This run uses the IHP SG13G2 PDK with a modified .lib file. The gates' delay, capacitance and power values were changed, so the results differ from those of the original IHP SG13G2. The other PDK files (.lef, .gds, wire RC) are unchanged.

`config.mk`:
```
export PLATFORM = ihp-sg13g2
export DESIGN_NAME = fc8_mem_arbiter_flat
export DESIGN_NICKNAME = d
export VERILOG_FILES = /design/src/rtl/fc8_mem_arbiter_pkg.sv /design/src/rtl/fc8_mem_arbiter_if.sv /design/src/rtl/fc8_mem_arbiter_pick.sv /design/src/rtl/fc8_mem_arbiter.sv /design/src/flat_wrapper.sv
export SDC_FILE = /design/constraint.sdc
export NUM_CORES = 1
export LEC_CHECK = 0
export BUFFER_PORTS_ARGS = -buffer_cell sg13g2_buf_2
export CORE_MARGIN = 18
export CORE_UTILIZATION = 51
export CTS_CLUSTER_DIAMETER = 30
export DETAILED_ROUTE_END_ITERATION = 16
export GPL_ROUTABILITY_DRIVEN = 0
export LIB_FILES = /design/modified/sg13g2_stdcell_typ_1p20V_25C.lib
export PLACE_DENSITY = 0.81
export SKIP_LAST_GASP = 1
export SYNTH_ARGS = -nofsm -noshare
export SYNTH_HDL_FRONTEND = slang
export SYNTH_SLANG_ARGS = --single-unit
```
`constraint.sdc`:
```
create_clock -name clk -period 2.5 [get_ports clk]
set_input_delay 0 -clock clk [delete_from_list [all_inputs] [get_ports clk]]
set_output_delay 0 -clock clk [all_outputs]
set_load 0.05 [all_outputs]
```
`src/rtl/fc8_mem_arbiter_pkg.sv`:
```
// Shared definitions for the fc8 memory arbiter: requester indices, FSM states,
// the protected page-select address and a saturating counter helper.
package fc8_arb_pkg;

    localparam int REQ_CPU = 0;
    localparam int REQ_DMA = 1;
    localparam int REQ_VID = 2;

    typedef enum logic [1:0] {
        IDLE,
        ISSUE,
        DONE
    } state_t;

    localparam logic [15:0] PAGE_SELECT_ADDR = 16'h00FE;

    function automatic logic [15:0] sat_inc16(input logic [15:0] v);
        return (v == 16'hFFFF) ? v : v + 16'd1;
    endfunction

endpackage

```
`src/rtl/fc8_mem_arbiter_if.sv`:
```
// Requester-side bundle of the fc8 arbiter: three request channels plus the
// shared grant / read-return signals.
interface fc8_mem_arbiter_if #(
    parameter int ADDR_W = 16
);
    logic              cpu_req;
    logic              cpu_we;
    logic [ADDR_W-1:0] cpu_addr;
    logic [7:0]        cpu_wdata;
    logic              dma_req;
    logic              dma_we;
    logic [ADDR_W-1:0] dma_addr;
    logic [7:0]        dma_wdata;
    logic              vid_req;
    logic [ADDR_W-1:0] vid_addr;
    logic [2:0]        gnt;
    logic [2:0]        rvalid;
    logic [7:0]        rdata;

    modport master (
        output cpu_req, cpu_we, cpu_addr, cpu_wdata,
        output dma_req, dma_we, dma_addr, dma_wdata,
        output vid_req, vid_addr,
        input  gnt, rvalid, rdata
    );

    modport slave (
        input  cpu_req, cpu_we, cpu_addr, cpu_wdata,
        input  dma_req, dma_we, dma_addr, dma_wdata,
        input  vid_req, vid_addr,
        output gnt, rvalid, rdata
    );
endinterface

```
`src/rtl/fc8_mem_arbiter_pick.sv`:
```
// Combinational winner selector: video has priority until its burst limit is
// hit while others wait; CPU and DMA alternate when both request.
module fc8_arb_pick
    import fc8_arb_pkg::*;
(
    input  logic [2:0] reqs,
    input  logic       rr_last_dma,
    input  logic       burst_limit_hit,
    output logic [2:0] win
);

    always_comb begin
        // NOTE: default every output first so no path leaves it unassigned (no latch).
        win = '0;
        if (reqs[REQ_VID] && (!burst_limit_hit || !(reqs[REQ_CPU] || reqs[REQ_DMA]))) begin
            win[REQ_VID] = 1'b1;
        end else if (reqs[REQ_CPU] && reqs[REQ_DMA]) begin
            if (rr_last_dma) win[REQ_CPU] = 1'b1;
            else             win[REQ_DMA] = 1'b1;
        end else if (reqs[REQ_CPU]) begin
            win[REQ_CPU] = 1'b1;
        end else if (reqs[REQ_DMA]) begin
            win[REQ_DMA] = 1'b1;
        end
    end

endmodule

```
`src/rtl/fc8_mem_arbiter.sv`:
```
// fc8 memory port arbiter (video / CPU / DMA) with page-select write guard.
// Optional grant/wait statistics counters under `define FC8_ARB_STATS_EN.
module fc8_mem_arbiter
    import fc8_arb_pkg::*;
#(
    parameter int VID_BURST_MAX = 8,
    parameter int ADDR_W        = 16
) (
    input  logic              clk,
    input  logic              rst_n,
    fc8_mem_arbiter_if.slave  req_if,
    output logic [ADDR_W-1:0] mem_addr,
    output logic [7:0]        mem_wdata,
    output logic              mem_we,
    input  logic [7:0]        mem_rdata,
    output logic              busy,
    output logic              prot_err
`ifdef FC8_ARB_STATS_EN
    ,
    input  logic              stat_clr,
    output logic [15:0]       stat_gnt_cpu,
    output logic [15:0]       stat_gnt_dma,
    output logic [15:0]       stat_gnt_vid,
    output logic [15:0]       stat_cpu_wait
`endif
);

    localparam logic [7:0] BURST_MAX = 8'(VID_BURST_MAX);

    state_t            state;
    logic [2:0]        owner;
    logic              we_q;
    logic              rr_last_dma;
    logic [7:0]        burst_cnt;
    logic [2:0]        reqs;
    logic [2:0]        win;
    logic              sel_we;
    logic [ADDR_W-1:0] sel_addr;
    logic [7:0]        sel_wdata;
    logic              drop;

    assign reqs = {req_if.vid_req, req_if.dma_req, req_if.cpu_req};

    fc8_arb_pick u_pick (
        .reqs            (reqs),
        .rr_last_dma     (rr_last_dma),
        .burst_limit_hit (burst_cnt >= BURST_MAX),
        .win             (win)
    );

    always_comb begin
        sel_we    = 1'b0;
        sel_addr  = '0;
        sel_wdata = '0;
        if (win[REQ_CPU]) begin
            sel_we    = req_if.cpu_we;
            sel_addr  = req_if.cpu_addr;
            sel_wdata = req_if.cpu_wdata;
        end else if (win[REQ_DMA]) begin
            sel_we    = req_if.dma_we;
            sel_addr  = req_if.dma_addr;
            sel_wdata = req_if.dma_wdata;
        end else if (win[REQ_VID]) begin
            sel_addr  = req_if.vid_addr;
        end
    end

    // Only the CPU may write the page-select register; other writers are squashed.
    assign drop = sel_we && !win[REQ_CPU] && (sel_addr == ADDR_W'(PAGE_SELECT_ADDR));

    // NOTE: sequential state uses non-blocking assignments so every register
    // samples pre-edge values regardless of statement order.
    always_ff @(posedge clk or negedge rst_n) begin
        if (!rst_n) begin
            state         <= IDLE;
            owner         <= '0;
            we_q          <= 1'b0;
            rr_last_dma   <= 1'b1;
            burst_cnt     <= '0;
            req_if.gnt    <= '0;
            req_if.rvalid <= '0;
            req_if.rdata  <= '0;
            mem_addr      <= '0;
            mem_wdata     <= '0;
            mem_we        <= 1'b0;
            busy          <= 1'b0;
            prot_err      <= 1'b0;
        end else begin
            req_if.gnt    <= '0;
            req_if.rvalid <= '0;
            mem_we        <= 1'b0;
            prot_err      <= 1'b0;
            case (state)
                IDLE: begin
                    if (!req_if.vid_req) burst_cnt <= '0;
                    if (|reqs) begin
                        owner      <= win;
                        we_q       <= sel_we;
                        mem_addr   <= sel_addr;
                        mem_wdata  <= sel_wdata;
                        mem_we     <= sel_we && !drop;
                        prot_err   <= drop;
                        req_if.gnt <= win;
                        busy       <= 1'b1;
                        state      <= ISSUE;
                        if (win[REQ_VID]) begin
                            if (burst_cnt != 8'hFF) burst_cnt <= burst_cnt + 8'd1;
                        end else begin
                            burst_cnt   <= '0;
                            rr_last_dma <= win[REQ_DMA];
                        end
                    end
                end
                ISSUE: begin
                    if (we_q) begin
                        busy  <= 1'b0;
                        state <= IDLE;
                    end else begin
                        state <= DONE;
                    end
                end
                DONE: begin
                    req_if.rdata  <= mem_rdata;
                    req_if.rvalid <= owner;
                    busy          <= 1'b0;
                    state         <= IDLE;
                end
                default: begin
                    busy  <= 1'b0;
                    state <= IDLE;
                end
            endcase
        end
    end

`ifdef FC8_ARB_STATS_EN
    always_ff @(posedge clk or negedge rst_n) begin
        if (!rst_n) begin
            stat_gnt_cpu  <= '0;
            stat_gnt_dma  <= '0;
            stat_gnt_vid  <= '0;
            stat_cpu_wait <= '0;
        end else if (stat_clr) begin
            stat_gnt_cpu  <= '0;
            stat_gnt_dma  <= '0;
            stat_gnt_vid  <= '0;
            stat_cpu_wait <= '0;
        end else begin
            if (req_if.gnt[REQ_CPU]) stat_gnt_cpu <= sat_inc16(stat_gnt_cpu);
            if (req_if.gnt[REQ_DMA]) stat_gnt_dma <= sat_inc16(stat_gnt_dma);
            if (req_if.gnt[REQ_VID]) stat_gnt_vid <= sat_inc16(stat_gnt_vid);
            if (req_if.cpu_req && !req_if.gnt[REQ_CPU])
                stat_cpu_wait <= sat_inc16(stat_cpu_wait);
        end
    end
`endif

endmodule

```
`src/flat_wrapper.sv`:
```
// flat-port wrapper written by rule: the top's interface ports become plain ports
module fc8_mem_arbiter_flat import fc8_arb_pkg::*;
#(
    parameter int VID_BURST_MAX = 8,
    parameter int ADDR_W        = 16
)
  (clk, rst_n, mem_addr, mem_wdata, mem_we, mem_rdata, busy, prot_err, req_if_cpu_req, req_if_cpu_we, req_if_cpu_addr, req_if_cpu_wdata, req_if_dma_req, req_if_dma_we, req_if_dma_addr, req_if_dma_wdata, req_if_vid_req, req_if_vid_addr, req_if_gnt, req_if_rvalid, req_if_rdata);
  fc8_mem_arbiter_if #(.ADDR_W(ADDR_W)) req_if_i ();
  input  logic clk;
  input  logic rst_n;
  output logic [ADDR_W-1:0] mem_addr;
  output logic [7:0] mem_wdata;
  output logic mem_we;
  input  logic [7:0] mem_rdata;
  output logic busy;
  output logic prot_err;
  input wire logic [$bits(req_if_i.cpu_req)-1:0] req_if_cpu_req;
  input wire logic [$bits(req_if_i.cpu_we)-1:0] req_if_cpu_we;
  input wire logic [$bits(req_if_i.cpu_addr)-1:0] req_if_cpu_addr;
  input wire logic [$bits(req_if_i.cpu_wdata)-1:0] req_if_cpu_wdata;
  input wire logic [$bits(req_if_i.dma_req)-1:0] req_if_dma_req;
  input wire logic [$bits(req_if_i.dma_we)-1:0] req_if_dma_we;
  input wire logic [$bits(req_if_i.dma_addr)-1:0] req_if_dma_addr;
  input wire logic [$bits(req_if_i.dma_wdata)-1:0] req_if_dma_wdata;
  input wire logic [$bits(req_if_i.vid_req)-1:0] req_if_vid_req;
  input wire logic [$bits(req_if_i.vid_addr)-1:0] req_if_vid_addr;
  output wire logic [$bits(req_if_i.gnt)-1:0] req_if_gnt;
  output wire logic [$bits(req_if_i.rvalid)-1:0] req_if_rvalid;
  output wire logic [$bits(req_if_i.rdata)-1:0] req_if_rdata;
  assign req_if_i.cpu_req = req_if_cpu_req;
  assign req_if_i.cpu_we = req_if_cpu_we;
  assign req_if_i.cpu_addr = req_if_cpu_addr;
  assign req_if_i.cpu_wdata = req_if_cpu_wdata;
  assign req_if_i.dma_req = req_if_dma_req;
  assign req_if_i.dma_we = req_if_dma_we;
  assign req_if_i.dma_addr = req_if_dma_addr;
  assign req_if_i.dma_wdata = req_if_dma_wdata;
  assign req_if_i.vid_req = req_if_vid_req;
  assign req_if_i.vid_addr = req_if_vid_addr;
  assign req_if_gnt = req_if_i.gnt;
  assign req_if_rvalid = req_if_i.rvalid;
  assign req_if_rdata = req_if_i.rdata;
  fc8_mem_arbiter #(.VID_BURST_MAX(VID_BURST_MAX), .ADDR_W(ADDR_W)) u_core (.clk(clk), .rst_n(rst_n), .req_if(req_if_i), .mem_addr(mem_addr), .mem_wdata(mem_wdata), .mem_we(mem_we), .mem_rdata(mem_rdata), .busy(busy), .prot_err(prot_err));
endmodule
```
`ihp-sg13g2_excerpts/config.mk`:
```
# Some lines of ihp-sg13g2/config.mk
# A value set with ?= is a default, which the design's own settings replace.
export DONT_USE_CELLS += \
sg13g2_lgcp_1 \
sg13g2_sighold \
sg13g2_slgcp_1 \
sg13g2_dfrbp_2
export MIN_ROUTING_LAYER    ?= Metal2
export MAX_ROUTING_LAYER    ?= Metal5
```
`ihp-sg13g2_excerpts/tech.lef`:
```
# Some lines of ihp-sg13g2/lef/sg13g2_tech.lef
LAYER Metal1
  TYPE ROUTING ;
  DIRECTION HORIZONTAL ;
  PITCH 0.42 ;
  WIDTH 0.16 ;
END Metal1
LAYER Metal2
  TYPE ROUTING ;
  DIRECTION VERTICAL ;
  PITCH 0.48 ;
  WIDTH 0.20 ;
END Metal2
LAYER Metal3
  TYPE ROUTING ;
  DIRECTION HORIZONTAL ;
  PITCH 0.42 ;
  WIDTH 0.20 ;
END Metal3
LAYER Metal4
  TYPE ROUTING ;
  DIRECTION VERTICAL ;
  PITCH 0.48 ;
  WIDTH 0.20 ;
END Metal4
LAYER Metal5
  TYPE ROUTING ;
  DIRECTION HORIZONTAL ;
  PITCH 0.42 ;
  WIDTH 0.20 ;
END Metal5
# Some lines of ihp-sg13g2/lef/sg13g2_stdcell.lef
SITE CoreSite
  CLASS CORE ;
  SIZE 0.48 BY 3.78 ;
END CoreSite
```
`ihp-sg13g2_excerpts/setRC.tcl`:
```
# Some lines of ihp-sg13g2/setRC.tcl
# kohm/um and pF/um, for estimates until the routed wires are extracted.
set_layer_rc -layer Metal2 -resistance 2.53519E-03 -capacitance 1.69121E-04
set_layer_rc -layer Metal3 -resistance 1.54329E-03 -capacitance 1.82832E-04
set_layer_rc -layer Metal4 -resistance 6.31424E-04 -capacitance 1.66454E-04
set_layer_rc -layer Metal5 -resistance 6.84051E-04 -capacitance 8.57431E-05
set_wire_rc -signal -resistance 2.07259E-03 -capacitance 1.73072E-04
set_wire_rc -clock -resistance 2.48603E-03 -capacitance 1.44812E-04
```
`ihp-sg13g2_excerpts/modified/cells.lib`:
```
/* Modified .lib (not the original IHP SG13G2 values) */
/* An excerpt, not the whole library; the values are the modified ones that the flow read. Cells:
   for some kinds of gate, the type with the most instances after synthesis of run 1. Some cells of
   the worst setup path after layout of run 1 are included. Some of that path's arcs have their
   delay table, with only the index points near the path's slews and loads. Where several tables fit
   an arc's edges, the slowest sets its delay; tables that set no delay on this path are left out.
   Further tables are examples, with their first few index points only. Everything else is left out.
   */
/* /design/modified/sg13g2_stdcell_typ_1p20V_25C.lib (modified) */
library (sg13g2_stdcell_typ_1p20V_25C) {
  delay_model : table_lookup;
  capacitive_load_unit (1,pf);
  leakage_power_unit : "1pW";
  time_unit : "1ns";
  voltage_unit : "1V";
  input_threshold_pct_fall : 50;
  input_threshold_pct_rise : 50;
  nom_voltage : 1.2;
  output_threshold_pct_fall : 50;
  output_threshold_pct_rise : 50;
  slew_lower_threshold_pct_fall : 20;
  slew_lower_threshold_pct_rise : 20;
  slew_upper_threshold_pct_fall : 80;
  slew_upper_threshold_pct_rise : 80;
  power_lut_template (POWER_7x7ds1) {
    variable_1 : input_transition_time;
    variable_2 : total_output_net_capacitance;
  }
  lu_table_template (TIMING_DELAY_7x7ds1) {
    variable_1 : input_net_transition;
    variable_2 : total_output_net_capacitance;
  }
  power_lut_template (passive_POWER_7x1ds1) {
    variable_1 : input_transition_time;
  }
  cell (sg13g2_a21oi_1) {
    area : 9.072;
    pin (Y) {
      direction : "output";
      function : "!((A1*A2)+B1)";
      timing () {
        related_pin : "B1";
        timing_sense : negative_unate;
        timing_type : combinational;
        when : "(A1 * !A2)";
        cell_fall (TIMING_DELAY_7x7ds1) {
          index_1 ("0.0186, 0.0966, 0.174");
          index_2 ("0.001, 0.0234");
          values ( \
            "0.024042, 0.0803013", \
            "0.0475724, 0.130165", \
            "0.0600938, 0.167421" \
          );
        }
      }
    }
    pin (A1) {
      direction : "input";
      capacitance : 0.00352629;
    }
    pin (A2) {
      direction : "input";
      capacitance : 0.0035679;
    }
    pin (B1) {
      direction : "input";
      capacitance : 0.0033676;
    }
  }
  cell (sg13g2_a22oi_1) {
    area : 10.8486;
    cell_leakage_power : 74.9871;
    pin (Y) {
      direction : "output";
      function : "!((A1*A2)+(B1*B2))";
      timing () {
        related_pin : "A2";
        timing_sense : negative_unate;
        timing_type : combinational;
        when : "(A1 * B1)";
        cell_fall (TIMING_DELAY_7x7ds1) {
          index_1 ("0.0966, 0.174, 0.3294");
          index_2 ("0.001, 0.0234, 0.039");
          values ( \
            "0.0848568, 0.195139, 0.264913", \
            "0.107038, 0.230412, 0.302738", \
            "0.138734, 0.288742, 0.369331" \
          );
        }
      }
      internal_power () {
        related_pin : "B2";
        rise_power (POWER_7x7ds1) {
          index_1 ("0.0186, 0.0966, 0.174");
          index_2 ("0.001, 0.0234, 0.039");
          values ( \
            "0.00270429, 0.00295965, 0.00294732", \
            "0.00242755, 0.00272335, 0.00278649", \
            "0.00248232, 0.00270306, 0.00269414" \
          );
        }
      }
    }
    pin (A1) {
      direction : "input";
      capacitance : 0.00363122;
    }
    pin (A2) {
      direction : "input";
      capacitance : 0.00362196;
    }
    pin (B1) {
      direction : "input";
      capacitance : 0.00355431;
    }
    pin (B2) {
      direction : "input";
      capacitance : 0.00352801;
    }
  }
  cell (sg13g2_and2_1) {
    area : 9.072;
    cell_leakage_power : 60.5484;
    pin (X) {
      direction : "output";
      function : "(A*B)";
    }
    pin (A) {
      direction : "input";
      capacitance : 0.00269511;
    }
    pin (B) {
      direction : "input";
      capacitance : 0.00268829;
    }
  }
  cell (sg13g2_and2_2) {
    area : 10.8864;
    pin (X) {
      direction : "output";
      function : "(A*B)";
      timing () {
        related_pin : "B";
        timing_sense : positive_unate;
        timing_type : combinational;
        cell_rise (TIMING_DELAY_7x7ds1) {
          index_1 ("0.0966, 0.174");
          index_2 ("0.001, 0.0468");
          values ( \
            "0.161981, 0.268013", \
            "0.195221, 0.303622" \
          );
        }
      }
    }
    pin (A) {
      direction : "input";
      capacitance : 0.00269096;
    }
    pin (B) {
      direction : "input";
      capacitance : 0.00270641;
    }
  }
  cell (sg13g2_buf_1) {
    area : 7.2576;
    cell_leakage_power : 37.5078;
    pin (X) {
      direction : "output";
      function : "A";
    }
    pin (A) {
      direction : "input";
      capacitance : 0.00190125;
    }
  }
  cell (sg13g2_buf_2) {
    area : 9.072;
    pin (X) {
      direction : "output";
      function : "A";
      timing () {
        related_pin : "A";
        timing_sense : positive_unate;
        timing_type : combinational;
        cell_rise (TIMING_DELAY_7x7ds1) {
          index_1 ("0.0186, 0.0966, 0.174");
          index_2 ("0.001, 0.0468");
          values ( \
            "0.100923, 0.227164", \
            "0.168315, 0.296501", \
            "0.211919, 0.342772" \
          );
        }
      }
    }
    pin (A) {
      direction : "input";
      capacitance : 0.00220018;
    }
  }
  cell (sg13g2_dfrbpq_1) {
    area : 48.9888;
    cell_leakage_power : 321.625;
    pin (Q) {
      direction : "output";
      function : "IQ";
      timing () {
        related_pin : "CLK";
        timing_sense : non_unate;
        timing_type : rising_edge;
        cell_rise (TIMING_DELAY_7x7ds1) {
          index_1 ("0.0186, 0.0966, 0.174");
          index_2 ("0.001, 0.0234");
          values ( \
            "0.204769, 0.290238", \
            "0.253987, 0.34021", \
            "0.287613, 0.373677" \
          );
        }
      }
    }
    pin (CLK) {
      direction : "input";
      capacitance : 0.00240962;
      internal_power () {
        rise_power (passive_POWER_7x1ds1) {
          index_1 ("0.0186, 0.0966");
          values ( \
            "0.00972118, 0.00938124" \
          );
        }
      }
    }
    pin (D) {
      direction : "input";
      capacitance : 0.00123507;
    }
    pin (RESET_B) {
      direction : "input";
      capacitance : 0.00442539;
    }
    ff (IQ,IQN) {
      clear : "RESET_B'";
      clocked_on : "CLK";
      next_state : "D";
    }
  }
  cell (sg13g2_inv_1) {
    area : 5.4432;
    cell_leakage_power : 27.0914;
    pin (Y) {
      direction : "output";
      function : "!(A)";
      timing () {
        related_pin : "A";
        timing_sense : negative_unate;
        timing_type : combinational;
        cell_rise (TIMING_DELAY_7x7ds1) {
          index_1 ("0.0186, 0.0966");
          index_2 ("0.001, 0.0234");
          values ( \
            "0.0331092, 0.136684", \
            "0.0641318, 0.20508" \
          );
        }
      }
    }
    pin (A) {
      direction : "input";
      capacitance : 0.00235131;
    }
  }
  cell (sg13g2_mux2_1) {
    area : 18.144;
    cell_leakage_power : 133.023;
    pin (X) {
      direction : "output";
      function : "(!S*A0)+(S*A1)";
      timing () {
        related_pin : "A0";
        timing_sense : positive_unate;
        timing_type : combinational;
        cell_rise (TIMING_DELAY_7x7ds1) {
          index_1 ("0.0186, 0.0966, 0.174");
          index_2 ("0.001, 0.0234, 0.039");
          values ( \
            "0.104202, 0.197346, 0.255893", \
            "0.151042, 0.244625, 0.3033", \
            "0.182917, 0.277677, 0.336541" \
          );
        }
      }
    }
    pin (A0) {
      direction : "input";
      capacitance : 0.00228005;
    }
    pin (A1) {
      direction : "input";
      capacitance : 0.00236538;
    }
    pin (S) {
      direction : "input";
      capacitance : 0.00414125;
    }
  }
  cell (sg13g2_nand2_1) {
    area : 7.2576;
    cell_leakage_power : 56.0595;
    pin (Y) {
      direction : "output";
      function : "!(A*B)";
    }
    pin (A) {
      direction : "input";
      capacitance : 0.00256848;
    }
    pin (B) {
      direction : "input";
      capacitance : 0.00265053;
    }
  }
  cell (sg13g2_nand2b_2) {
    area : 14.5152;
    pin (Y) {
      direction : "output";
      function : "!(!A_N*B)";
      timing () {
        related_pin : "B";
        timing_sense : negative_unate;
        timing_type : combinational;
        cell_rise (TIMING_DELAY_7x7ds1) {
          index_1 ("0.0186, 0.0966, 0.174, 0.3294");
          index_2 ("0.001, 0.0468, 0.078");
          values ( \
            "0.0281385, 0.120248, 0.180439", \
            "0.0537462, 0.179632, 0.241932", \
            "0.0662021, 0.226296, 0.296076", \
            "0.0810469, 0.29902, 0.386894" \
          );
        }
      }
    }
    pin (A_N) {
      direction : "input";
      capacitance : 0.00195772;
    }
    pin (B) {
      direction : "input";
      capacitance : 0.00499794;
    }
  }
  cell (sg13g2_nor2_1) {
    area : 7.2576;
    cell_leakage_power : 52.2418;
    pin (Y) {
      direction : "output";
      function : "!(A+B)";
      timing () {
        related_pin : "B";
        timing_sense : negative_unate;
        timing_type : combinational;
        cell_rise (TIMING_DELAY_7x7ds1) {
          index_1 ("0.0186, 0.0966");
          index_2 ("0.001, 0.0234");
          values ( \
            "0.0598999, 0.283724", \
            "0.0985579, 0.343388" \
          );
        }
      }
    }
    pin (A) {
      direction : "input";
      capacitance : 0.003588;
    }
    pin (B) {
      direction : "input";
      capacitance : 0.00344449;
    }
  }
  cell (sg13g2_o21ai_1) {
    area : 9.072;
    cell_leakage_power : 77.2504;
    pin (Y) {
      direction : "output";
      function : "!((A1+A2)*B1)";
      timing () {
        related_pin : "A2";
        timing_sense : negative_unate;
        timing_type : combinational;
        cell_rise (TIMING_DELAY_7x7ds1) {
          index_1 ("0.0186, 0.0966, 0.174");
          index_2 ("0.001, 0.0234");
          values ( \
            "0.057899, 0.2142", \
            "0.0870184, 0.249472", \
            "0.107457, 0.283927" \
          );
        }
      }
      internal_power () {
        related_pin : "B1";
        rise_power (POWER_7x7ds1) {
          index_1 ("0.0186, 0.0966");
          index_2 ("0.001, 0.0234");
          values ( \
            "0.00112199, 0.00146223", \
            "0.00102038, 0.00130586" \
          );
        }
      }
    }
    pin (A1) {
      direction : "input";
      capacitance : 0.00316926;
    }
    pin (A2) {
      direction : "input";
      capacitance : 0.00314016;
    }
    pin (B1) {
      direction : "input";
      capacitance : 0.00301705;
    }
  }
  cell (sg13g2_or3_1) {
    area : 12.7008;
    cell_leakage_power : 86.5653;
    pin (X) {
      direction : "output";
      function : "(A+B+C)";
      timing () {
        related_pin : "A";
        timing_sense : positive_unate;
        timing_type : combinational;
        cell_rise (TIMING_DELAY_7x7ds1) {
          index_1 ("0.0186, 0.0966");
          index_2 ("0.001, 0.0234");
          values ( \
            "0.0813411, 0.166568", \
            "0.132857, 0.218581" \
          );
        }
      }
    }
    pin (A) {
      direction : "input";
      capacitance : 0.00298336;
    }
    pin (B) {
      direction : "input";
      capacitance : 0.00290677;
    }
    pin (C) {
      direction : "input";
      capacitance : 0.00276354;
    }
  }
}
```
The following results are with the modified .lib, not the original.
Cells and area after synthesis of run 1, for the excerpt's cell types
- cells by type (cell type ; number ; area of all instances (µm²)):
    dfrbpq_1 ; 56 ; 2743.4
    o21ai_1 ; 33 ; 299.4
    inv_1 ; 27 ; 147.0
    a22oi_1 ; 24 ; 260.4
    a21oi_1 ; 23 ; 208.7
    nand2_1 ; 23 ; 166.9
    and2_1 ; 17 ; 154.2
    nor2_1 ; 14 ; 101.6
    mux2_1 ; 12 ; 217.7
    buf_1 ; 11 ; 79.8
    buf_2 ; 5 ; 45.4
    nand2b_2 ; 1 ; 14.5
    or3_1 ; 1 ; 12.7
    and2_2 ; 1 ; 10.9
    types not in the excerpt (17) ; 65 ; 805.6
    total ; 313 ; 5268.1

Slew, load and delay along the final worst setup path of run 1
With extracted wires. A load is pins plus wire; the timer also models wire resistance, so a delay can differ from the table's value at that load.
- path type: input -> register
- arrival at the input port: 0.0000 ns
- arc by arc (cell type ; pins ; edge in and out ; input wire delay (ns) ; input slew (ns) ; load (pF) ; arc delay (ns)):
    dlygate4sd3_1 ; A -> X ; fall -> fall ; 0.0000 ; 0.0000 ; 0.0030 ; 0.6399
    buf_2 ; A -> X ; fall -> fall ; 0.0000 ; 0.0663 ; 0.0319 ; 0.2251
    nand2b_2 ; B -> Y ; fall -> rise ; 0.0007 ; 0.1106 ; 0.0319 ; 0.1447
    and2_2 ; B -> X ; rise -> rise ; 0.0003 ; 0.1238 ; 0.0205 ; 0.2192
    buf_2 ; A -> X ; rise -> rise ; 0.0001 ; 0.0826 ; 0.0300 ; 0.2370
    a22oi_1 ; A2 -> Y ; rise -> fall ; 0.0003 ; 0.1286 ; 0.0026 ; 0.1025
    dlygate4sd3_1 ; A -> X ; fall -> fall ; 0.0000 ; 0.0656 ; 0.0045 ; 0.7150
    nor2_1 ; B -> Y ; fall -> rise ; 0.0000 ; 0.0740 ; 0.0057 ; 0.1375
    a21oi_1 ; B1 -> Y ; rise -> fall ; 0.0001 ; 0.1540 ; 0.0066 ; 0.0822
    o21ai_1 ; A2 -> Y ; fall -> rise ; 0.0001 ; 0.0963 ; 0.0042 ; 0.1103
- data arrival time: 2.6152 ns
- data required time: 2.7837 ns
- slack: 0.1685 ns

The following results are with the modified .lib, not the original.
==> metrics.md, run 1 <==
| Metric | Value |
|---|---|
| Outcome | `finished clean` |
| DP Worst Slack | `0.245 ns` |
| Most used DFF post-synth | `sg13g2_dfrbpq_1` |
| Setup Fix Bufs, Post-CTS | `0` |
| Combinational fraction of design power | `39.1%` |
| Class of the most critical setup path | `in2reg` |
| Worst Path Arrival | `2.62 ns` |
| Port Buffers | `119` |
| Starting utilization of the core area | `52.9%` |
| Number of I/O pins | `120` |
| Yosys warning count | `1` |
| Max-slew violation count | `0` |
| Clk Tree Root Cell | `sg13g2_buf_4` |
| Type of element capturing the critical path | `flip-flop` |
| Total via count after detailed routing | `3,014` |
| WP data required | `2.78 ns` |
| Number of max-capacitance violations reported | `0` |
| Syn_nets | `392` |
| Crit path max fanout | `8` |
| DR iter-0 viols | `218` |
| Synth Register Bits | `56` |
| Hold Vio Cnt, Final | `0` |
| Portion of total power attributed to sequential cells | `52.3%` |
| Remaining routing DRC violations | `0` |
| Detail-routed via count per cell | `5.92` |
| Crit path launch type | `input pin` |
| Number of max-fanout violations in the final report | `0` |
| Cell internal power dissipation | `1890 uW` |
| Power per standard cell area | `408 nW/um^2` |
| Switching power as a share of total power | `37.4%` |
| Clock tree from TritonCTS | `built` |
| Number of buffers on the longest clock path | `2` |
| Path type of the worst min-delay path | `in2reg` |
| Minimum setup slack in the final design | `0.168 ns` |
| Floorplan die area | `18,900 um^2` |
| Die Y-Extent | `138 um` |
| Unrepaired setup endpoints after global routing | `yes` |
| # clock sinks | `56` |
| Layout filler cell count | `451` |
| Number of levels in the clock H-tree | `3` |
| Number of non-filler instances in the completed layout | `509` |
| Count of unique library cells instantiated by Yosys | `31` |
| Number of global-route vias before repair | `3,035` |
| Chip width | `138 um` |
| Clk pwr share | `8.5%` |
| Sum Neg Setup Slack | `0 ns` |
| Final setup violation count | `0` |
| Placed insts | `445` |
| Initial antenna violation count | `0` |
| Worst-margin pin slew | `0.393 ns` |
| Synthesized instance count | `313` |
| Fraction of post-synthesis cell area in the top cell type by area | `52.1%` |
| Total iterations of the first detailed-routing run | `4` |
| Clock insertion delay at the later pin of the skew report | `0.45 ns` |
| Share of the cycle needed by the critical path after routing | `93.3%` |
| Tightest slew margin relative to the limit | `84.3%` |
| Overall power of the completed layout | `3010 uW` |
| Cell area reported after detailed placement | `6350 um^2` |
| Cell type with the highest aggregate area in the netlist | `sg13g2_dfrbpq_1` |
| TritonCTS Buffers | `9` |
| Achievable clock frequency | `0.429 GHz` |
| Switching pwr | `1130 uW` |
| Wire length reported by the detailed router | `13,700 um` |
| Maximum number of pins on one net before global-route repair | `9` |
| R2R setup slack | `0.23 ns` |
| Overall overflow remaining after global route | `0` |
| Number of antenna cells inserted | `0` |
| Cell area after synthesis | `5270 um^2` |
| Minimum clock period | `2.33 ns` |
| Area of all placed cells without fillers | `7390 um^2` |
| Routed length per placed instance | `26.8 um` |
| Static leakage | `0.110 uW` |
| Antenna Violating Nets Remaining | `0` |
| Cell Rows | `26` |
| Share of post-route cells with drive strength above 1 | `27.7%` |
| Floorplan core area | `9950 um^2` |
| Sequential cell area fraction in the yosys report | `52.1%` |
| Post-synthesis to final-layout area growth | `40.2%` |
| Mean instance size in the synthesized netlist | `16.8 um^2` |
| Overall Global Routing Usage | `9.80%` |
| Nets@finish | `590` |
| Cell types with the largest area share after synthesis | `sg13g2_dfrbpq_1 52%, sg13g2_o21ai_1 5.7%, sg13g2_a22oi_1 4.9%` |
| Reg clk slew, reported paths | `0.09 ns` |
| Final HPWL DP | `10,300 um` |
| Tapcells | `0` |
| First-pass GRT wire length | `21,100 um` |
| Skew final | `0.0124 ns` |
| Maximum VDD drop | `5450 uV` |
-- cell families (layout without fill, tap and decap cells) --
kind of cell	Yosys count	after routing	synth area share [%]
flip-flops	56	56	52.1
buffers and inverters	49	245	7.68
AO/OA/AOI/OAI	93	93	17.9
AND/OR/NAND/NOR	103	103	18.3
multiplexers	12	12	4.13
-- cell type report --
class | count | area [um^2] | area share [%]
repair buffers | 209 | 2240 | 30.3
clock buffers | 9 | 131 | 1.77
multi-input cells | 208 | 2120 | 28.8
inverters | 27 | 147 | 1.99
flip-flops and latches | 56 | 2740 | 37.1
-- power by group through the flow --
stage	Clock (uW)	Combinational, uW	Sequential [uW]
3_5_place_dp	0	1120	1600
2_1_floorplan	0	392	1980
6_report	257	1180	1580
3_3_place_gp	0	1100	1590
4_1_cts	263	1170	1570
5_1_grt	290	1270	1600
-- flip-flops by register name, indices dropped and copies added (netlist names) --
signal,flops
u_core.burst_cnt,8
u_core.we_q,1
u_core.rr_last_dma,1
u_core.req_if.rvalid,3
u_core.state,2
u_core.mem_wdata,8
u_core.owner,3
u_core.req_if.rdata,8
u_core.req_if.gnt,3
u_core.mem_addr,16
u_core.busy,1
u_core.mem_we,1
u_core.prot_err,1
-- cells in the mapped netlist (all sizes together), types with 7 or more instances --
master and count:
inv 27, nand2 24, buf 22, mux2 12, a21oi 23, dfrbpq 56
a21o 9, nand4 7, a22oi 24, nor2 15, nand3 15, o21ai 33
and2 18
-- final timing paths --
kind                                      from                endpoint  cells after the start
setup / recovery                req_if_cpu_req      u_core.mem_addr[1]                     10
hold / removal                   req_if_dma_we             u_core.we_q                      4
setup reg to reg            u_core.rr_last_dma      u_core.mem_addr[1]                      8
hold reg to reg            u_core.mem_addr[11]     u_core.mem_addr[11]                      2
max in group asynchronous                rst_n  u_core.req_if.rdata[7]                      4
min in group asynchronous                rst_n     u_core.mem_wdata[6]                      2
-- timing repair --
item | in CTS | in global routing
resized for setup | 0 | 2
hold buffers | 55 | 0
setup endpoints to repair | 0 | 4
hold endpoints to repair | 36 | 0
-- layer usage --
metal | vias to the layer above | global-route usage [%] | routed length [um]
Metal1 | 1539 | - | -
Metal5 | - | 0 | 0
Metal3 | 125 | 13.7 | 5360
Metal2 | 1350 | 27.3 | 7660
Metal4 | 0 | 0 | 643
-- per-stage QoR --
stage          util, %  hold slack (ns)
2_1_floorplan        -            0.127
3_3_place_gp      63.8            0.262
3_5_place_dp      63.8            0.273
4_1_cts           74.2          0.00675
5_1_grt           74.2          0.00856
6_report          74.2           0.0184
-- critical path: stages --
cell	delay, ns
sg13g2_dlygate4sd3_1	0.64
sg13g2_buf_2	0.23
sg13g2_nand2b_2	0.14
sg13g2_and2_2	0.22
sg13g2_buf_2	0.24
sg13g2_a22oi_1	0.10
sg13g2_dlygate4sd3_1	0.72
sg13g2_nor2_1	0.14
sg13g2_a21oi_1	0.08
sg13g2_o21ai_1	0.11
-- cell usage in the layout (no fill, tap or decap), types with 14 or more instances in the layout --
| cell type | netlist | routed |
|---|---|---|
| sg13g2_a21oi_1 | 23 | 23 |
| sg13g2_a22oi_1 | 24 | 24 |
| sg13g2_and2_1 | 17 | 17 |
| sg13g2_buf_1 | 11 | 30 |
| sg13g2_buf_2 | 5 | 124 |
| sg13g2_dfrbpq_1 | 56 | 56 |
| sg13g2_dlygate4sd3_1 | 0 | 55 |
| sg13g2_inv_1 | 27 | 27 |
| sg13g2_nand2_1 | 23 | 22 |
| sg13g2_nand3_1 | 15 | 15 |
| sg13g2_nor2_1 | 14 | 14 |
| sg13g2_o21ai_1 | 33 | 33 |
(Power assumes the default switching activity.)
==> inputs of run 2 (changes only) <==
Settings changed: ABC_AREA from default to 1, CORE_UTILIZATION 51 to 50, PLACE_DENSITY 0.81 to 0.82.
The following results are with the modified .lib, not the original.
==> metrics.md, run 2 <==
| Metric | Value |
|---|---|
| First-pass GRT wire length | `20,100 um` |
| Die Y-Extent | `136 um` |
| Detail-routed via count per cell | `5.60` |
| Cell type with the highest aggregate area in the netlist | `sg13g2_dfrbpq_1` |
| Static leakage | `0.116 uW` |
| Final HPWL DP | `9460 um` |
| Cell Rows | `26` |
| Post-synthesis to final-layout area growth | `41.3%` |
| Register containing the most flip-flops in the final layout | `u_core.mem_addr` |
| WP data required | `2.78 ns` |
| Worst Reg-to-Reg Cells | `10` |
| Sum Neg Setup Slack | `0 ns` |
| Remaining routing DRC violations | `0` |
| Number of antenna cells inserted | `0` |
| Count of unique library cells instantiated by Yosys | `24` |
| R2R setup slack | `0.02 ns` |
| Chain of cells forming the critical path | `inv_2 > nand3_1 > o21ai_1 > buf_2 > nand3_1 > inv_1 > a21oi_2 > and2_1 > o21ai_1 > dlygate4sd3_1` |
| Reg clk slew, reported paths | `0.08 ns` |
| Number of buffers on the longest clock path | `2` |
| Port Buffers | `119` |
| Path type of the worst min-delay path | `in2reg` |
| Unrepaired setup endpoints after global routing | `yes` |
| Maximum number of pins on one net before global-route repair | `9` |
| Mean instance size in the synthesized netlist | `16.8 um^2` |
| Final setup violation count | `0` |
| Cell types with the largest area share after synthesis | `sg13g2_dfrbpq_1 55%, sg13g2_nand2_1 8.7%, sg13g2_mux2_1 5.8%` |
| Endpoint with the worst hold slack | `u_core.mem_addr[11]` |
| Most frequent standard cell in the layout excluding fill and tap cells | `sg13g2_buf_2` |
| Max-slew violation count | `0` |
| Highest cell delay on the worst timing path | `0.68 ns` |
| Worst Path Arrival | `2.76 ns` |
| Placed insts | `433` |
| Overall overflow remaining after global route | `0` |
| Antenna Violating Nets Remaining | `0` |
| # clock sinks | `56` |
| Worst R2R Start | `u_core.burst_cnt[7]` |
| Tightest slew margin relative to the limit | `84.7%` |
| Combined area of the multi-input logic cells | `1860 um^2` |
| DR iter-0 viols | `206` |
| Most common cell in the netlist | `sg13g2_nand2_1` |
| Total via count after detailed routing | `2,765` |
| Top library cells by usage in the layout, fill and taps aside | `122 x sg13g2_buf_2, 59 x sg13g2_nand2_1, 56 x sg13g2_dfrbpq_1` |
| Cell area after synthesis | `5000 um^2` |
| Starting utilization of the core area | `51.2%` |
| Synth Register Bits | `56` |
| Sequential cell area fraction in the yosys report | `54.8%` |
| Overall Global Routing Usage | `9.96%` |
| Worst path top cell family by delay | `buffers and inverters` |
| Chip width | `136 um` |
| Commonest cells post-synth | `60 x sg13g2_nand2_1, 56 x sg13g2_dfrbpq_1, 32 x sg13g2_inv_1, 28 x sg13g2_o21ai_1` |
| Buffer and inverter count on the worst path | `4` |
| Hold Vio Cnt, Final | `0` |
| Layout filler cell count | `425` |
| Number of max-capacitance violations reported | `0` |
| Type of element capturing the critical path | `flip-flop` |
| CP max-delay cell | `sg13g2_dlygate4sd3_1` |
| Clock tree from TritonCTS | `built` |
| Most used DFF post-synth | `sg13g2_dfrbpq_1` |
| Area of all placed cells without fillers | `7070 um^2` |
| Crit Reg-Reg Endpoint | `u_core.mem_addr[14]` |
| Tapcells | `0` |
| Worst hold margin | `0.0293 ns` |
| Number of global-route vias before repair | `2,952` |
| Startpoint of the most critical hold path | `req_if_vid_addr[11]` |
| Cell depth of the worst hold path | `4` |
| Share of post-route cells with drive strength above 1 | `30.6%` |
| Yosys warning count | `1` |
| Power per standard cell area | `413 nW/um^2` |
| Routed length per placed instance | `26.4 um` |
| Achievable clock frequency | `0.403 GHz` |
| Number of I/O pins | `120` |
| Crit path launch type | `flip-flop` |
| TritonCTS Buffers | `9` |
| Nets@finish | `575` |
| Worst-margin pin slew | `0.383 ns` |
| Skew final | `0.0100 ns` |
| Fraction of post-synthesis cell area in the top cell type by area | `54.8%` |
| Initial antenna violation count | `0` |
| Number of max-fanout violations in the final report | `0` |
| Class of the most critical setup path | `reg2reg` |
| Number of non-filler instances in the completed layout | `494` |
| Crit path max fanout | `5` |
| Floorplan die area | `18,500 um^2` |
| Synthesized instance count | `297` |
| Sequential cell area in the final layout | `2740 um^2` |
| Clock insertion delay at the later pin of the skew report | `0.43 ns` |
| Wire length reported by the detailed router | `13,100 um` |
| Outcome | `finished clean` |
| Total iterations of the first detailed-routing run | `4` |
| Clk Tree Root Cell | `sg13g2_buf_4` |
| Maximum VDD drop | `5390 uV` |
| Share of the cycle needed by the critical path after routing | `99.4%` |
| Number of levels in the clock H-tree | `3` |
| Minimum setup slack in the final design | `0.0159 ns` |
| DP Worst Slack | `0.203 ns` |
| Largest register FFs | `16` |
| Minimum clock period | `2.48 ns` |
| Floorplan core area | `9770 um^2` |
| Syn_nets | `376` |
| Cell area reported after detailed placement | `6120 um^2` |
==> run 2: changes by cell type in the layout (fill, tap and decap cells not counted), moves of 5 or more <==
cell	change
sg13g2_inv_2	+6
sg13g2_and2_1	-13
sg13g2_and3_1	-5
sg13g2_a21oi_1	-7
sg13g2_nor2_1	-6
sg13g2_a22oi_1	-9
sg13g2_dlygate4sd3_1	-9
sg13g2_nand2_1	+37
sg13g2_nor2b_1	-5
sg13g2_nand4_1	-6
sg13g2_o21ai_1	-5
==> run 2: cell families after synthesis <==
kind of cell	Yosys count	share of synthesized area, %
and+or+nand+nor	97	15.5
AOI/OAI and AO/OA	74	15.2
DFF	56	54.8
buffers and inverters	52	8.16
muxes	16	5.80
xor gates and xnor gates	2	0.580
==> run 2: repair_timing <==
| action | CTS | global route |
|---|---|---|
| endpoints found under the hold margin | 28 | 1 |
| hold buffers | 45 | 1 |
| setup buffers | 0 | 6 |
| gates resized for setup | 0 | 8 |
| endpoints found under the setup margin | 0 | 8 |
==> run 2: layout make-up <==
cell class,count,share of cell area [%]
Sequential cell,56,38.8
Timing Repair Buffer,202,29.9
Multi-Input combinational cell,189,26.3
Inverter,38,3.16
Clock buffer,9,1.85
==> run 2: worst register-to-register path: cells and delay by family, from the launching register on <==
kind	cells	stage delay, ns
flops	1	0.30
simple gates	3	0.40
buf+inv	4	1.21
compound gates	3	0.44
==> run 2: stage by stage <==
stage,total power [uW],utilization [%]
after global placement,2620,62.7
after detailed placement,2650,62.7
after global routing,3080,72.4
after floorplan,2300,-
final,2920,72.4
after CTS,2930,71.5
==> run 2: routing by layer <==
metal | GRT usage, % | routed length, um
Metal4 | 0.334 | 735
Metal2 | 25.3 | 6640
Metal5 | 0 | 0
Metal3 | 15.4 | 5680
==> run 2: how the worst max path moves through the flow <==
stage,cells past startpoint,slack (ns),endpoint,start
3_3_place_gp,10,0.32,u_core.burst_cnt[4],u_core.burst_cnt[7]
4_1_cts,9,0.04,u_core.mem_addr[14],u_core.burst_cnt[7]
5_1_grt,10,-0.14,u_core.mem_addr[14],u_core.burst_cnt[7]
3_5_place_dp,10,0.20,u_core.burst_cnt[1],u_core.burst_cnt[7]
2_1_floorplan,13,0.63,u_core.prot_err,u_core.burst_cnt[7]
6_report,10,0.02,u_core.mem_addr[14],u_core.burst_cnt[7]
==> run 2: power by group <==
part	total (uW)	internal, uW	switching, uW
sequential	1560	1460	103
combinational	1110	312	795
clock	252	98.5	154
==> inputs of run 3 (changes only) <==
Settings changed: CORE_UTILIZATION 50 to 45, PLACE_DENSITY 0.82 to 0.78.
Clock period 2.5 ns to 2.1 ns, I/O delays scaled along.
The following results are with the modified .lib, not the original.
==> metrics.md, run 3 (same netlist as run 2, synthesis figures left out) <==
| Metric | Value |
|---|---|
| Outcome | `finished with violations` |
| Violations in the final reports | `setup timing` |
| Switching pwr | `1280 uW` |
| Worst R2R Start | `u_core.burst_cnt[7]` |
| Nets@finish | `594` |
| Floorplan core area | `10,700 um^2` |
| Power per standard cell area | `479 nW/um^2` |
| Post-synthesis to final-layout area growth | `46.7%` |
| Static leakage | `0.139 uW` |
| Clk pwr share | `8.8%` |
| Class of the most critical setup path | `reg2reg` |
| Overall power of the completed layout | `3510 uW` |
| Number of global-route vias before repair | `2,959` |
| Port Buffers | `119` |
| Detail-routed via count per cell | `5.63` |
| Maximum VDD drop | `5560 uV` |
| WP data required | `2.38 ns` |
| Number of max-capacitance violations reported | `0` |
| Minimum setup slack in the final design | `-0.0548 ns` |
| Overall overflow remaining after global route | `0` |
| Total iterations of the first detailed-routing run | `4` |
| Max-slew violation count | `0` |
| Layout filler cell count | `498` |
| Endpoint with the worst hold slack | `u_core.mem_addr[3]` |
| Cell Rows | `27` |
| Final setup violation count | `2` |
| Die Y-Extent | `141 um` |
| Final HPWL DP | `9620 um` |
| Achievable clock frequency | `0.464 GHz` |
| Portion of total power attributed to sequential cells | `53.0%` |
| Crit Reg-Reg Endpoint | `u_core.prot_err` |
| Wire length reported by the detailed router | `13,900 um` |
| Remaining routing DRC violations | `0` |
| # clock sinks | `56` |
| Path type of the worst min-delay path | `in2reg` |
| Cell internal power dissipation | `2230 uW` |
| Startpoint of the most critical hold path | `req_if_vid_addr[3]` |
| Clock insertion delay at the later pin of the skew report | `0.44 ns` |
| Largest register FFs | `16` |
| Metal4 wire len | `754 um` |
| Number of antenna cells inserted | `0` |
| Worst-margin pin slew | `0.337 ns` |
| Clk Tree Root Cell | `sg13g2_buf_4` |
| Reg clk slew, reported paths | `0.09 ns` |
| Hold Vio Cnt, Final | `0` |
| Combinational fraction of design power | `38.1%` |
| Area of all placed cells without fillers | `7340 um^2` |
| Clock tree from TritonCTS | `built` |
| Initial antenna violation count | `0` |
| Most frequent standard cell in the layout excluding fill and tap cells | `sg13g2_buf_2` |
| Starting utilization of the core area | `46.6%` |
| Number of buffers on the longest clock path | `2` |
| Tightest slew margin relative to the limit | `86.6%` |
| Skew final | `0.00792 ns` |
| Register containing the most flip-flops in the final layout | `u_core.mem_addr` |
| Minimum clock period | `2.15 ns` |
| Routed Metal2 length | `7560 um` |
| TritonCTS Buffers | `9` |
| Detail Route Metal3 WL | `5590 um` |
| DP Worst Slack | `-0.111 ns` |
| Switching power as a share of total power | `36.4%` |
| Top library cells by usage in the layout, fill and taps aside | `125 x sg13g2_buf_2, 55 x sg13g2_nand2_1, 54 x sg13g2_dfrbpq_1` |
| Routed length per placed instance | `27.1 um` |
| Share of post-route cells with drive strength above 1 | `32.6%` |
| Crit path max fanout | `6` |
| Maximum number of pins on one net before global-route repair | `9` |
| Tapcells | `0` |
| Worst Reg-to-Reg Cells | `12` |
| Unrepaired setup endpoints after global routing | `yes` |
| Chip width | `141 um` |
| Number of I/O pins | `120` |
| Share of the cycle needed by the critical path after routing | `103%` |
| Floorplan die area | `20,000 um^2` |
| DR iter-0 viols | `282` |
| Number of levels in the clock H-tree | `3` |
| Total via count after detailed routing | `2,887` |
| R2R setup slack | `-0.05 ns` |
| Cell depth of the worst hold path | `4` |
| Cell area reported after detailed placement | `6210 um^2` |
| Worst Path Arrival | `2.44 ns` |
| Crit path launch type | `flip-flop` |
| Type of element capturing the critical path | `flip-flop` |
| First-pass GRT wire length | `20,800 um` |
| Overall Global Routing Usage | `9.54%` |
| Number of max-fanout violations in the final report | `0` |
| Antenna Violating Nets Remaining | `0` |
## run 3: final cells by class
| type | instances | area [um^2] | share of cell area, % |
|---|---|---|---|
| multi-input cells | 189 | 1890 | 25.7 |
| repair buffers | 221 | 2350 | 32.0 |
| inverters | 38 | 225 | 3.07 |
| flip-flops and latches | 56 | 2750 | 37.4 |
| clock buffers | 9 | 131 | 1.78 |
## run 3: layer usage
layer,global-route usage [%],up-vias,share of wire (%)
Metal1,-,1458,-
Metal2,25.1,1316,54
Metal3,14.0,113,40
Metal4,0.538,0,5.4
Metal5,0,-,0
## run 3: power by group through the flow
stage	Combinational [uW]	Sequential (uW)	Clock [uW]
2_1_floorplan	365	2380	0
3_3_place_gp	1240	1880	0
3_5_place_dp	1260	1890	0
4_1_cts	1320	1860	321
5_1_grt	1440	1890	358
6_report	1340	1860	311
## run 3: repair_timing
action                                  CTS  global route
resized for setup                        10            15
pin swaps                                 3             5
hold buffers                             50             1
hold endpoints to repair                 33             1
setup buffers                             8             5
endpoints found under the setup margin    5            26
## run 3: how the worst max path moves through the flow
stage / startpoint / to / slack (ns) / cells past startpoint
floorplan: u_core.burst_cnt[7] / u_core.prot_err / 0.23 / 13
global placement: u_core.burst_cnt[6] / u_core.mem_we / -0.003 / 13
detailed placement: u_core.burst_cnt[6] / u_core.mem_we / -0.11 / 13
CTS: u_core.burst_cnt[7] / u_core.mem_we / -0.03 / 13
global route: u_core.burst_cnt[7] / u_core.prot_err / -0.25 / 12
finish: u_core.burst_cnt[7] / u_core.prot_err / -0.05 / 12
## run 3: worst max-delay path, cell delays in order, from the launching register on
cell	delay [ns]
sg13g2_dfrbpq_1	0.27
sg13g2_inv_2	0.05
sg13g2_nand3_1	0.12
sg13g2_o21ai_1	0.27
sg13g2_a21oi_2	0.23
sg13g2_buf_8	0.25
sg13g2_nand2_2	0.05
sg13g2_nand3_1	0.13
sg13g2_a21oi_1	0.12
sg13g2_nand2_2	0.12
sg13g2_nor2_2	0.13
sg13g2_nand4_1	0.17
sg13g2_inv_1	0.08
## run 3: metrics by stage
stage               cells  setup TNS [ns]  hold slack [ns]  util [%]
floorplan             297               0            0.127         -
global placement      444        -0.00325            0.282      57.8
detailed placement    444          -0.216            0.284      57.8
CTS                   511         -0.0847          0.00774      67.7
global route          513          -0.557          0.00272      68.4
finish                513          -0.105           0.0232      68.4
